`config.mk`:
```
export PLATFORM = ihp-sg13g2
export DESIGN_NAME = pipelined_logic_unit
export DESIGN_NICKNAME = d
export VERILOG_FILES = /design/src/rtl/lu_pkg.sv /design/src/rtl/lu_pipe_stage.sv /design/src/rtl/pipelined_logic_unit.sv
export SDC_FILE = /design/constraint.sdc
export NUM_CORES = 1
export LEC_CHECK = 0
export BUFFER_PORTS_ARGS = -buffer_cell sg13g2_buf_4
export CAP_MARGIN = 20
export CORE_MARGIN = 35
export CORE_UTILIZATION = 50
export DETAILED_ROUTE_END_ITERATION = 16
export PLACE_DENSITY = 0.73
export SYNTH_ARGS = -nofsm -noshare
export SYNTH_HDL_FRONTEND = slang
export SYNTH_HIERARCHICAL = 1
export SYNTH_SLANG_ARGS = --single-unit
```
`constraint.sdc`:
```
create_clock -name clk -period 3 [get_ports clk]
set_input_delay 0.9 -clock clk [delete_from_list [all_inputs] [get_ports clk]]
set_output_delay 0.9 -clock clk [all_outputs]
set_load 0.1 [all_outputs]
```
`src/rtl/lu_pkg.sv`:
```
// Shared definitions for the pipelined logic unit: operation codes,
// parameter limits and the saturating result counter ceiling.
// Contents: lu_op_t, OP_COUNT_MAX, LU_*_STAGES/WIDTH limits, sat_inc().
package lu_pkg;

  // Bitwise operation selector carried on the op port.
  typedef enum logic [2:0] {
    OP_AND   = 3'b000,
    OP_OR    = 3'b001,
    OP_XOR   = 3'b010,
    OP_NOR   = 3'b011,
    OP_XNOR  = 3'b100,
    OP_ANDN  = 3'b101,  // A & ~B
    OP_PASSA = 3'b110,
    OP_NOTA  = 3'b111
  } lu_op_t;

  // Completed-result counter stops here instead of wrapping.
  localparam logic [15:0] OP_COUNT_MAX = 16'hFFFF;

  // Elaboration limits for the unit's parameters.
  localparam int LU_MIN_STAGES = 1;
  localparam int LU_MAX_STAGES = 4;
  localparam int LU_MIN_WIDTH  = 8;
  localparam int LU_MAX_WIDTH  = 128;

  // Saturating increment for the 16-bit result counter.
  function automatic logic [15:0] sat_inc(input logic [15:0] cnt);
    return (cnt == OP_COUNT_MAX) ? cnt : cnt + 16'd1;
  endfunction

endpackage

```
`src/rtl/lu_pipe_stage.sv`:
```
// One valid/ready pipeline register holding DW data bits.
// Latency: 1 cycle; loads when empty or when its contents leave this cycle.
// Backpressure: holds contents and valid while out_ready is low.
// Ports: clk, reset (async, active-high); in_valid/in_data from upstream;
//        out_ready from downstream; out_valid/out_data to downstream.
module lu_pipe_stage #(
  parameter int DW = 66
) (
  input  logic          clk,
  input  logic          reset,
  input  logic          in_valid,
  input  logic [DW-1:0] in_data,
  input  logic          out_ready,
  output logic          out_valid,
  output logic [DW-1:0] out_data
);

  logic can_load;
  logic load;

  // Room exists if empty, or if the current occupant is leaving this cycle.
  assign can_load = !out_valid || out_ready;
  assign load     = in_valid && can_load;

  always_ff @(posedge clk or posedge reset) begin
    if (reset) begin
      out_valid <= 1'b0;
      out_data  <= '0;
    end else if (load) begin
      out_valid <= 1'b1;
      out_data  <= in_data;
    end else if (out_ready) begin
      out_valid <= 1'b0;
    end
  end

endmodule

```
`src/rtl/pipelined_logic_unit.sv`:
```
// Bitwise logic unit with an elastic valid/ready pipeline of STAGES registers.
// Latency: STAGES cycles from acceptance to out_valid when out_ready is held.
// Backpressure: out_ready low stalls the pipe; in_ready drops only when every stage is full.
// Ports: clk, reset (async, active-high); in_valid/in_ready, op, A, B on the input side;
//        out_valid/out_ready, out, zero, negative on the output side; op_count (saturating).
module pipelined_logic_unit
  import lu_pkg::*;
#(
  parameter int WIDTH  = 64,
  parameter int STAGES = 2
) (
  input  logic             clk,
  input  logic             reset,
  input  logic             in_valid,
  output logic             in_ready,
  input  lu_op_t           op,
  input  logic [WIDTH-1:0] A,
  input  logic [WIDTH-1:0] B,
  output logic             out_valid,
  input  logic             out_ready,
  output logic [WIDTH-1:0] out,
  output logic             zero,
  output logic             negative,
  output logic [15:0]      op_count
);

  // Each stage carries {negative, zero, result}.
  localparam int DW = WIDTH + 2;

  if (STAGES < LU_MIN_STAGES || STAGES > LU_MAX_STAGES) begin : g_bad_stages
    $fatal(1, "pipelined_logic_unit: STAGES must be in 1..4");
  end

  if (WIDTH < LU_MIN_WIDTH || WIDTH > LU_MAX_WIDTH) begin : g_bad_width
    $fatal(1, "pipelined_logic_unit: WIDTH must be in 8..128");
  end

  logic [WIDTH-1:0]  result;
  logic [DW-1:0]     head_dat;
  logic [STAGES-1:0] stage_vld;
  logic [STAGES-1:0] stage_rdy;
  logic [DW-1:0]     stage_dat [STAGES];

  // ---------------------------------------------------------------------------
  // Stage-1 compute: all bits in parallel, no carries.
  // ---------------------------------------------------------------------------
  always_comb begin
    result = '0;
    unique case (op)
      OP_AND:   result = A & B;
      OP_OR:    result = A | B;
      OP_XOR:   result = A ^ B;
      OP_NOR:   result = ~(A | B);
      OP_XNOR:  result = ~(A ^ B);
      OP_ANDN:  result = A & ~B;
      OP_PASSA: result = A;
      OP_NOTA:  result = ~A;
      default:  result = '0;
    endcase
  end

  // Flags are taken from the exact value that gets registered and travel in
  // the same register, so they can never be out of step with out. Keeping
  // them registered (rather than decoding out) also lets reset force zero=0
  // while out reads 0.
  assign head_dat = {result[WIDTH-1], (result == '0), result};

  // ---------------------------------------------------------------------------
  // Ready chain. Stage k may load if it or any stage downstream of it has a
  // hole, or the output is being taken. Built from the valid bits directly so
  // there is no combinational path from one stage's ready into another's.
  // ---------------------------------------------------------------------------
  always_comb begin
    logic room;
    room      = out_ready;
    stage_rdy = '0;
    for (int k = STAGES - 1; k >= 0; k--) begin
      room         = room || !stage_vld[k];
      stage_rdy[k] = room;
    end
  end

  assign in_ready = stage_rdy[0];

  // ---------------------------------------------------------------------------
  // Pipeline registers.
  // ---------------------------------------------------------------------------
  for (genvar k = 0; k < STAGES; k++) begin : g_stage
    logic          vin;
    logic [DW-1:0] din;
    logic          down_rdy;

    if (k == 0) begin : g_head
      assign vin = in_valid;
      assign din = head_dat;
    end else begin : g_body
      assign vin = stage_vld[k-1];
      assign din = stage_dat[k-1];
    end

    if (k == STAGES - 1) begin : g_tail
      assign down_rdy = out_ready;
    end else begin : g_mid
      assign down_rdy = stage_rdy[k+1];
    end

    lu_pipe_stage #(
      .DW(DW)
    ) u_stage (
      .clk      (clk),
      .reset    (reset),
      .in_valid (vin),
      .in_data  (din),
      .out_ready(down_rdy),
      .out_valid(stage_vld[k]),
      .out_data (stage_dat[k])
    );
  end

  assign out_valid = stage_vld[STAGES-1];
  assign out       = stage_dat[STAGES-1][WIDTH-1:0];
  assign zero      = stage_dat[STAGES-1][WIDTH];
  assign negative  = stage_dat[STAGES-1][WIDTH+1];

  // ---------------------------------------------------------------------------
  // Completed-result counter, sticks at its maximum.
  // ---------------------------------------------------------------------------
  always_ff @(posedge clk or posedge reset) begin
    if (reset) begin
      op_count <= '0;
    end else if (out_valid && out_ready) begin
      op_count <= sat_inc(op_count);
    end
  end

endmodule

```
==> results of run 1 <==
-- worst max-delay path by stage --
stage	startpoint	end	slack [ps]	depth (start not counted)
floorplan	out_ready	in_ready	540	1
global placement	op[0]	g_stage[0].u_stage/out_data[64]$_DFFE_PP0P_	250	14
detailed placement	op[0]	g_stage[0].u_stage/out_data[64]$_DFFE_PP0P_	10	15
global route	op[0]	g_stage[0].u_stage/out_data[64]$_DFFE_PP0P_	230	15
finish	op[0]	g_stage[0].u_stage/out_data[64]$_DFFE_PP0P_	350	15
CTS	op[0]	g_stage[0].u_stage/out_data[64]$_DFFE_PP0P_	400	15
-- power groups by stage --
stage	Clock [mW]	Combinational (mW)	Sequential (mW)
2_1_floorplan	0	0.731	4.64
3_3_place_gp	0	2.55	3.60
3_5_place_dp	0	2.58	3.61
4_1_cts	2.33	2.59	3.59
5_1_grt	2.43	2.70	3.63
6_report	2.32	2.57	3.58
-- layer usage --
metal	vias up	wire length (um)	global-route usage, %
Metal1	5004	-	-
Metal2	4713	25300	22.6
Metal3	329	23300	15.3
Metal4	5	2080	0.104
Metal5	-	36	0
-- through the flow --
| stage | worst slack, ps | instance area [um2] | utilization [%] | total power, mW |
|---|---|---|---|---|
| after floorplan | 536 | 18800 | - | 5.37 |
| after global placement | 245 | 22200 | 60.7 | 6.15 |
| after detailed placement | 13.0 | 22200 | 60.7 | 6.19 |
| after CTS | 400 | 23800 | 65.0 | 8.52 |
| after global routing | 234 | 23800 | 65.0 | 8.75 |
| final | 350 | 23800 | 65.0 | 8.47 |
-- logic make-up after synthesis --
family / Yosys count / share of synthesized area (%)
AND/OR/NAND/NOR: 336 / 16.1
buffers and inverters: 136 / 7.30
flip-flops: 150 / 39.2
AO/OA/AOI/OAI: 340 / 17.6
multiplexers: 152 / 14.7
XOR/XNOR: 66 / 5.11
-- critical path, cell delays in order --
cell and delay [ps]:
buf_4 90, buf_8 70, buf_1 180, buf_8 140
buf_1 150, buf_1 210, buf_1 210, nand2b_1 110
a21o_1 100, o21ai_1 50, a22oi_1 110, and4_1 190
nand3_1 110, nor4_2 150, mux2_1 120
-- cell usage in the layout (no fill, tap or decap), types with 17 or more instances in the layout --
| cell type | instances |
|---|---|
| or3_1 | 17 |
| nand2_1 | 81 |
| buf_4 | 221 |
| nor2_1 | 41 |
| inv_1 | 52 |
| a221oi_1 | 18 |
| nand2b_1 | 94 |
| dfrbpq_1 | 150 |
| buf_8 | 38 |
| nand4_1 | 23 |
| a21o_1 | 25 |
| nor3_1 | 44 |
| mux2_1 | 152 |
| a21oi_1 | 169 |
| xor2_1 | 26 |
| buf_1 | 146 |
| xnor2_1 | 40 |
| buf_2 | 22 |
| o21ai_1 | 114 |
-- registers in the layout, indices dropped and copies added (netlist names) --
signal	count
g_stage.u_stage/out_data	132
op_count	16
g_stage.u_stage/out_valid	2
-- layout make-up --
| class | count | area (um2) | area share (%) |
|---|---|---|---|
| Clock buffer | 49 | 1500 | 6.33 |
| Clock inverter | 10 | 54.4 | 0.229 |
| Inverter | 42 | 229 | 0.962 |
| Multi-Input combinational cell | 894 | 10000 | 42.2 |
| Sequential cell | 150 | 7350 | 30.9 |
| Timing Repair Buffer | 394 | 4580 | 19.3 |
==> results by group, run 1 <==
Outcome
  – Outcome: finished with violations
  – Failing checks: max-fanout violations

Routing
  – Antenna Nets Post-Route: 0
  – Initial drt markers: 721
  – DRT Pass-1 Iters: 4
  – Routed vias: slightly above 10k
  – Vias/cell: ~6.5
  – DRC: 0
  – Routed WL per cell: between 30 and 40 um
  – Total wire length: just over 50000 um

Yosys
  – Yosys top cell area share: roughly two fifths
  – Syn. warnings: 5
  – Synth cell types: 32
  – Post-synth net total: around 1.3k
  – Syn Std Cell Area: about 0.019 mm2
  – Post-synth top area cell: dfrbpq_1
  – Main synth FF type: dfrbpq_1
  – Top cells by count, synth: 169 x a21oi_1, 152 x mux2_1, 150 x dfrbpq_1
  – Flops & latches, synth: 150
  – Mean post-synth cell area: approximately 16 um2
  – Most common cell in the synthesized netlist: a21oi_1
  – Part of the Yosys area used for sequential elements: around two fifths
  – Area contributors post-synth: dfrbpq_1 39%, mux2_1 15%, a21oi_1 8.2%
  – Mapped Cells: 1180

Place
  – Port Buf Inserts: between 200 and 250
  – Placed cell count: 1480
  – GPL Wtd Cong: a little under 0.6
  – HPWL Detailed: slightly above 40000 um

Timing
  – RSZ-0062 raised after global routing: no
  – TNS Setup: 0 ps
  – # setup viols final: 0
  – Hold Vio Cnt, Final: 0
  – Peak Freq: around 380 MHz
  – Worst hold margin: between 200 and 300 ps
  – Crit share post-route: about 88%
  – Final min period: roughly 2700 ps
  – Pins over their slew limit: 0
  – Max-Slew Margin vs Limit: 85.2%
  – Pins over their fanout limit: 1
  – Layout Skew: 6.88 ps
  – Worst-Margin Slew: around 370 ps

Cells and area
  – Final #Nets: around 1.7k
  – Area growth syn-to-layout: 26.7%
  – Share of cells above drive strength 1: between 10% and 20%
  – # fillers: 1800
  – Ant diodes: 0
  – Final Non-Filler Cells: 1539

Clock tree
  – CTS tree: built
  – Clk slew on worst S/H paths: ~30 ps
  – Post-CTS setup repair buffer count: 0
  – Total CTS buffers: 49
  – Deepest clock path buffer count: 3
  – CTS sink cnt: 150
  – Htree depth: 5
  – Worst-Skew Late Latency: between 300 and 400 ps
  – Hold-fix buffers at CTS: 0
  – Root Buffer: buf_8
  – Post-CTS sizing: 0

Floorplan
  – Die W: ~260 um
  – Initial Utilization: around 51%
  – Die H: 264 um
  – Area of the die: roughly 0.07 mm2
  – I/O pin count: 219
  – Row count: 50
  – # Taps: 0
  – CORE AREA: 0.0366 mm2

Global route
  – First-pass GRT wire length: roughly 74000 um
  – Vias in the first global route: between 9k and 10k
  – GRT overflow: 0
  – Total track usage: 9.33%
  – Initial antenna violation count: 0
  – Largest net degree at the start of global routing: 17

Critical path
  – Worst r2r dst: op_count[10]$_DFFE_PP0P_
  – Reg2Reg Setup Slack: approximately 1500 ps
  – Critical path class: input port to register
  – CP Data Required Time: 3250 ps
  – Worst path arrival time: just under 3000 ps
  – Type of origin of the critical path: input port
  – FF-to-FF Start: op_count[7]$_DFFE_PP0P_
  – R2r worst-path depth: 7
  – CP max FO: 8
  – Critical Path End Type: register

Power and ir drop
  – Sw Pwr: 2.65 mW
  – Clock power share: 27.3%
  – Switching share of power: 31.2%
  – P_leak: 995 nW
  – Worst-case vdd ir drop: around 11 mV
  – PwrDens: 357 mW/mm2
  – Internal: 5.83 mW
  – Register share of total power: between 40% and 50%
  – Logic gate share of total power: a little under a third

Min path
  – Worst Hold Path Cells: 1
  – Hold Path Sink: op_count[5]$_DFFE_PP0P_
  – HP Start: op_count[5]$_DFFE_PP0P_
  – Worst Hold Class: register to register

Flow run
  – Max Cap Violations: 0
Note: power is estimated with default switching activity, not from simulation.
==> run 2: changes to the inputs <==
--- a/config.mk
+++ b/config.mk
@@ -8,8 +8,10 @@
 export BUFFER_PORTS_ARGS = -buffer_cell sg13g2_buf_4
 export CAP_MARGIN = 20
+export CELL_PAD_IN_SITES_DETAIL_PLACEMENT = 0
+export CELL_PAD_IN_SITES_GLOBAL_PLACEMENT = 1
 export CORE_MARGIN = 35
-export CORE_UTILIZATION = 50
+export CORE_UTILIZATION = 49
 export DETAILED_ROUTE_END_ITERATION = 16
-export PLACE_DENSITY = 0.73
+export PLACE_DENSITY_LB_ADDON = 0.1
 export SYNTH_ARGS = -nofsm -noshare
 export SYNTH_HDL_FRONTEND = slang
==> constraint.sdc (replaced) <==
create_clock -name clk -period 3 [get_ports clk]
set_input_delay 0.75 -clock clk [delete_from_list [all_inputs] [get_ports clk]]
set_output_delay 0.75 -clock clk [all_outputs]
set_load 0.1 [all_outputs]
==> results by group, run 2 (synthesis gave the netlist of run 1 again) <==
Outcome
  – Outcome: finished with violations
  – Failing checks: max-fanout violations

Clock tree
  – Post-CTS sizing: 0 (unchanged)
  – Hold-fix buffers at CTS: 0 (unchanged)
  – Htree depth: 5 (unchanged)
  – Clk slew on worst S/H paths: 30 ps (about the same)
  – Total CTS buffers: 49 (unchanged)
  – Post-CTS setup repair buffer count: 0 (unchanged)
  – Root Buffer: buf_8
  – CTS sink cnt: 150 (unchanged)
  – Deepest clock path buffer count: 3 (unchanged)
  – Worst-Skew Late Latency: 370 ps (about the same)
  – CTS tree: built

Critical path
  – CP max FO: 7 (-1)
  – Critical path class: input port to register
  – Critical Path Max Stage Delay: 340 ps (+130 ps)
  – R2r worst-path depth: 7 (unchanged)
  – Critical Path End Type: register
  – CP max-delay cell: a221oi_1
  – Worst path arrival time: 2620 ps (-280 ps)
  – Type of origin of the critical path: input port
  – CP Data Required Time: 3250 ps (about the same)
  – Critical-path cell list: buf_4 -> buf_1 -> inv_1 -> buf_1 -> mux2_1 -> a221oi_1 -> nand4_1 -> or4_1 -> nor4_2 -> mux2_1

Floorplan
  – Die W: 266 um (+0.75%)
  – Row count: 51 (+2.0%)
  – # Taps: 0 (unchanged)
  – CORE AREA: 0.0377 mm2 (+3.0%)
  – Area of the die: 0.0706 mm2 (+1.5%)
  – I/O pin count: 219 (unchanged)
  – Initial Utilization: 49.8% (-1.5 points)
  – Die H: 266 um (+0.75%)

Cells and area
  – Largest register FFs: 132 (unchanged)
  – Commonest cells after routing, fill and taps aside: 221 x buf_4, 169 x a21oi_1, 162 x buf_1
  – # fillers: 1914 (+6.3%)
  – Largest Register: g_stage.u_stage/out_data
  – Share of cells above drive strength 1: 18.7% (-0.83 points)
  – Final Non-Filler Cells: 1543 (+0.26%)
  – Leading cell type in the layout, fill and taps excluded: buf_4
  – Ant diodes: 0 (unchanged)
  – Top flop regs: g_stage.u_stage/out_data (132), op_count (16), g_stage.u_stage/out_valid (2)
  – Final #Nets: 1670 (+0.24%)
  – Area growth syn-to-layout: 26.5%
  – Final instance area: 0.0237 mm2 (-0.15%)
  – Util after Layout: 63.0% (-2.0 points)

Global route
  – First-pass GRT wire length: 74000 um (+0.49%)
  – Largest net degree at the start of global routing: 17 (unchanged)
  – Initial antenna violation count: 0 (unchanged)
  – Total track usage: 9.30% (-0.035 points)
  – GRT overflow: 0 (unchanged)
  – Vias in the first global route: 9877 (+0.66%)

Place
  – Worst slack, placed: 237 ps (+224 ps)
  – Port Buf Inserts: 218 (unchanged)
  – HPWL Detailed: 41400 um (+0.24%)
  – GPL Wtd Cong: 0.551 (-4.6%)
  – Placed cell count: 1484 (+0.27%)
  – Placed instance area: 0.0222 mm2 (-0.16%)

Timing
  – Worst hold margin: 290 ps (+0.803 ps)
  – Peak Freq: 422 MHz (+12%)
  – Max-Slew Margin vs Limit: 84.0% (-1.1 points)
  – # setup viols final: 0 (unchanged)
  – Pins over their slew limit: 0 (unchanged)
  – Final min period: 2370 ps (-283 ps)
  – Layout Skew: 6.68 ps (-0.199 ps)
  – Crit share post-route: 78.9% (-9.4 points)
  – Pins over their fanout limit: 1 (unchanged)
  – Hold Vio Cnt, Final: 0 (unchanged)
  – TNS Setup: 0 ps (unchanged)
  – Final WS setup: 633 ps (+283 ps)
  – Worst-Margin Slew: 401 ps (+28.3 ps)
  – RSZ-0062 raised after global routing: no

Routing
  – Total wire length: 50600 um (-0.21%)
  – Initial drt markers: 568 (-21%)
  – Vias/cell: 6.29 (-3.7%)
  – DRC: 0 (unchanged)
  – DRT Pass-1 Iters: 5 (+1)
  – Routed WL per cell: 32.8 um (-0.47%)
  – Antenna Nets Post-Route: 0 (unchanged)
  – Routed vias: 9701 (-3.5%)

Power and ir drop
  – P_leak: 1060 nW (+6.1%)
  – Worst-case vdd ir drop: 5.89 mV (-45%)
  – Pwr Total: 8.46 mW (-0.15%)
  – PwrDens: 357 mW/mm2 (about the same)

Min path
  – Worst Hold Path Cells: 1 (unchanged)
  – Worst Hold Class: register to register

Flow run
  – Max Cap Violations: 0 (unchanged)
[run 2: cell count changes in the layout (fill, tap and decap cells not counted), sizes merged]
| cell | before | now |
|---|---|---|
| buf | 443 | 447 |
[run 2: power by group]
group | total, mW | internal [mW] | switching (mW)
clock | 2.32 | 1.59 | 0.727
combinational | 2.56 | 0.865 | 1.69
sequential | 3.59 | 3.37 | 0.219
[run 2: area by class of cell]
cell class | instances | area, um2 | share of cell area [%]
clock buffers | 49 | 1500 | 6.34
clock inverters | 10 | 54.4 | 0.229
inverters | 42 | 229 | 0.964
multi-input cells | 894 | 10000 | 42.3
flip-flops and latches | 150 | 7350 | 31.0
repair buffers | 398 | 4550 | 19.2
[run 2: routing by layer]
| metal | global-route usage (%) | routed length (um) | share of wire, % |
|---|---|---|---|
| Metal2 | 21.1 | 24500 | 48 |
| Metal4 | 0.177 | 1380 | 2.7 |
| Metal3 | 16.3 | 24700 | 49 |
| Metal5 | 0 | 96 | 0.19 |
[run 2: path summary, 6_finish.rpt]
kind	endpoint	start	slack [ps]
worst max-delay path	g_stage[0].u_stage/out_data[64]$_DFFE_PP0P_	op[1]	630
worst min-delay path	op_count[5]$_DFFE_PP0P_	op_count[5]$_DFFE_PP0P_	290
worst max register to register	op_count[11]$_DFFE_PP0P_	op_count[7]$_DFFE_PP0P_	1530
worst min register to register	op_count[5]$_DFFE_PP0P_	op_count[5]$_DFFE_PP0P_	290
max in group asynchronous	g_stage[0].u_stage/out_data[41]$_DFFE_PP0P_	reset	1650
min in group asynchronous	op_count[1]$_DFFE_PP0P_	reset	650
[run 2: critical path: cells and delay by family]
kind            cells  cell delay, ps
mux                 2             310
buf+inv             4             580
simple gates        3             640
compound gates      1             340
==> run 3: changes to the inputs <==
- CORE_UTILIZATION: 49 -> 45
- clock period: 3 -> 2.2 ns (I/O delays scaled with it)
==> results by group, run 3 (synthesis gave the netlist of run 1 again) <==
Cells and area
  – Largest register FFs: 132 (unchanged)
  – Commonest cells after routing, fill and taps aside: 232 x buf_4, 214 x buf_1, 169 x a21oi_1
  – Largest Register: g_stage.u_stage/out_data
  – Leading cell type in the layout, fill and taps excluded: buf_4
  – Top flop regs: g_stage.u_stage/out_data (132), op_count (16), g_stage.u_stage/out_valid (2)
  – Share of cells above drive strength 1: 21.8% (+3.1 points)
  – Ant diodes: 0 (unchanged)
  – Util after Layout: 62.1% (-0.91 points)
  – Area growth syn-to-layout: 35.3%
  – Final #Nets: 1797 (+7.6%)

Timing
  – Final min period: around 2000 ps
  – Layout Skew: 27.2 ps (+20.5 ps)
  – Worst-Margin Slew: 357 ps (-43.3 ps)
  – Worst hold margin: 292 ps (+1.76 ps)
  – # setup viols final: 0 (unchanged)
  – Pins over their slew limit: 0 (unchanged)
  – RSZ-0062 raised after global routing: no
  – Max-Slew Margin vs Limit: 85.8% (+1.7 points)
  – Hold Vio Cnt, Final: 0 (unchanged)
  – Pins over their fanout limit: 1 (unchanged)
  – Peak Freq: between 400 and 500 MHz
  – Final WS setup: 168 ps (-465 ps)
  – Crit share post-route: just over 90%

Global route
  – Total track usage: 8.82% (-0.48 points)
  – GRT overflow: 0 (unchanged)
  – First-pass GRT wire length: 76000 um (+2.7%)
  – Vias in the first global route: 10.3k (+3.8%)
  – Initial antenna violation count: 0 (unchanged)
  – Largest net degree at the start of global routing: 17 (unchanged)

Critical path
  – Critical path class: input port to register
  – Most frequent cell on the critical path: buf_2
  – Critical Path End Type: register
  – Critical-path cell list: buf_4 -> buf_8 -> buf_8 -> buf_2 -> buf_1 -> nand2b_1 -> a21oi_1 -> o21ai_1 -> nand4_1 -> nor4_1 -> buf_2 -> nand4_1 -> buf_2 -> nor4_2 -> mux2_1
  – Worst path arrival time: 2300 ps (-320 ps)
  – Buf/Inv on CP: 7 (+3)
  – CP Data Required Time: 2470 ps (-780 ps)
  – Critical Path Max Stage Delay: 180 ps (-160 ps)
  – Reg2Reg Setup Slack: 710 ps (-820 ps)
  – Worst path top cell family by delay: buffers and inverters
  – CP max FO: 8 (+1)
  – Type of origin of the critical path: input port
  – CP max-delay cell: nor4_1

Clock tree
  – Clk slew on worst S/H paths: 30 ps (about the same)
  – CTS tree: built
  – CTS sink cnt: 150 (unchanged)
  – Root Buffer: buf_8
  – Total CTS buffers: 49 (unchanged)
  – Deepest clock path buffer count: 3 (unchanged)
  – Worst-Skew Late Latency: 390 ps (+20 ps)
  – Htree depth: 5 (unchanged)

Floorplan
  – Area of the die: 0.0752 mm2 (+6.5%)
  – I/O pin count: 219 (unchanged)
  – Row count: 53 (+3.9%)
  – # Taps: 0 (unchanged)
  – CORE AREA: 0.0409 mm2 (+8.5%)
  – Die H: 274 um (+3.2%)
  – Initial Utilization: 45.9% (-3.9 points)
  – Die W: 274 um (+3.2%)

Place
  – Worst slack, placed: -548 ps (-785 ps)
  – HPWL Detailed: 42700 um (+3.1%)
  – Port Buf Inserts: 218 (unchanged)
  – GPL Wtd Cong: 0.556 (+1.0%)

Routing
  – Vias/cell: 6.04 (-3.9%)
  – Routed WL per cell: 31.0 um (-5.6%)
  – Routed vias: 10.1k (+4.0%)
  – DRC: 0 (unchanged)
  – Antenna Nets Post-Route: 0 (unchanged)
  – Total wire length: 51700 um (+2.2%)
  – DRT Pass-1 Iters: 4 (-1)
  – Initial drt markers: 479 (-16%)

Min path
  – Worst Hold Class: register to register

Power and ir drop
  – P_leak: 1170 nW (+11%)
  – PwrDens: 460 mW/mm2 (+29%)
  – Worst-case vdd ir drop: 14.7 mV (+150%)

Flow run
  – Max Cap Violations: 0 (unchanged)

Outcome
  – Failing checks: max-fanout violations
  – Outcome: finished with violations
-- run 3: worst paths after layout --
check | end | cells past startpoint | start
worst max register to register | op_count[11]$_DFFE_PP0P_ | 7 | op_count[7]$_DFFE_PP0P_
min in group asynchronous | op_count[6]$_DFFE_PP0P_ | 2 | reset
max in group asynchronous | g_stage[1].u_stage/out_data[2]$_DFFE_PP0P_ | 4 | reset
worst min register to register | op_count[8]$_DFFE_PP0P_ | 1 | op_count[8]$_DFFE_PP0P_
worst max-delay path | g_stage[0].u_stage/out_data[64]$_DFFE_PP0P_ | 15 | op[0]
worst min-delay path | op_count[8]$_DFFE_PP0P_ | 1 | op_count[8]$_DFFE_PP0P_
-- run 3: layout make-up --
cell class                 instances  area [um2]
fill                            2143       15500
multi-input combinational        894       10000
sequential                       150        7350
timing repair buffer             525        6200
clock buffer                      49        1500
inverter                          42         229
clock inverter                    10        54.4
-- run 3: repair_timing --
item	CTS	global route
endpoints found under the setup margin	1	1
gates resized for setup	2	1
setup buffers	3	0
pin swaps	2	0
hold buffers	0	0
cloned	0	0
-- run 3: where the power goes --
group | internal (mW) | total [mW] | switching [mW]
sequential | 4.59 | 4.88 | 0.287
combinational | 1.30 | 3.64 | 2.33
clock | 2.17 | 3.16 | 0.991
-- run 3: routing by layer --
metal	share of wire (%)	vias up	wire length (um)	global-route usage [%]
Metal1	-	5250	-	-
Metal2	48	4630	24800	20.0
Metal3	50	208	25800	15.7
Metal4	2.3	0	1180	0
Metal5	0	-	0	0
-- run 3: stage by stage --
step / power [mW] / cells / setup TNS (ps) / area (um2)
2_1_floorplan: 7.32 / 1180 / 0 / 18800
3_3_place_gp: 8.55 / 1606 / -198 / 23800
3_5_place_dp: 8.58 / 1609 / -1370 / 23800
4_1_cts: 11.8 / 1670 / 0 / 25400
5_1_grt: 12.1 / 1670 / 0 / 25400
6_report: 11.7 / 1670 / 0 / 25400
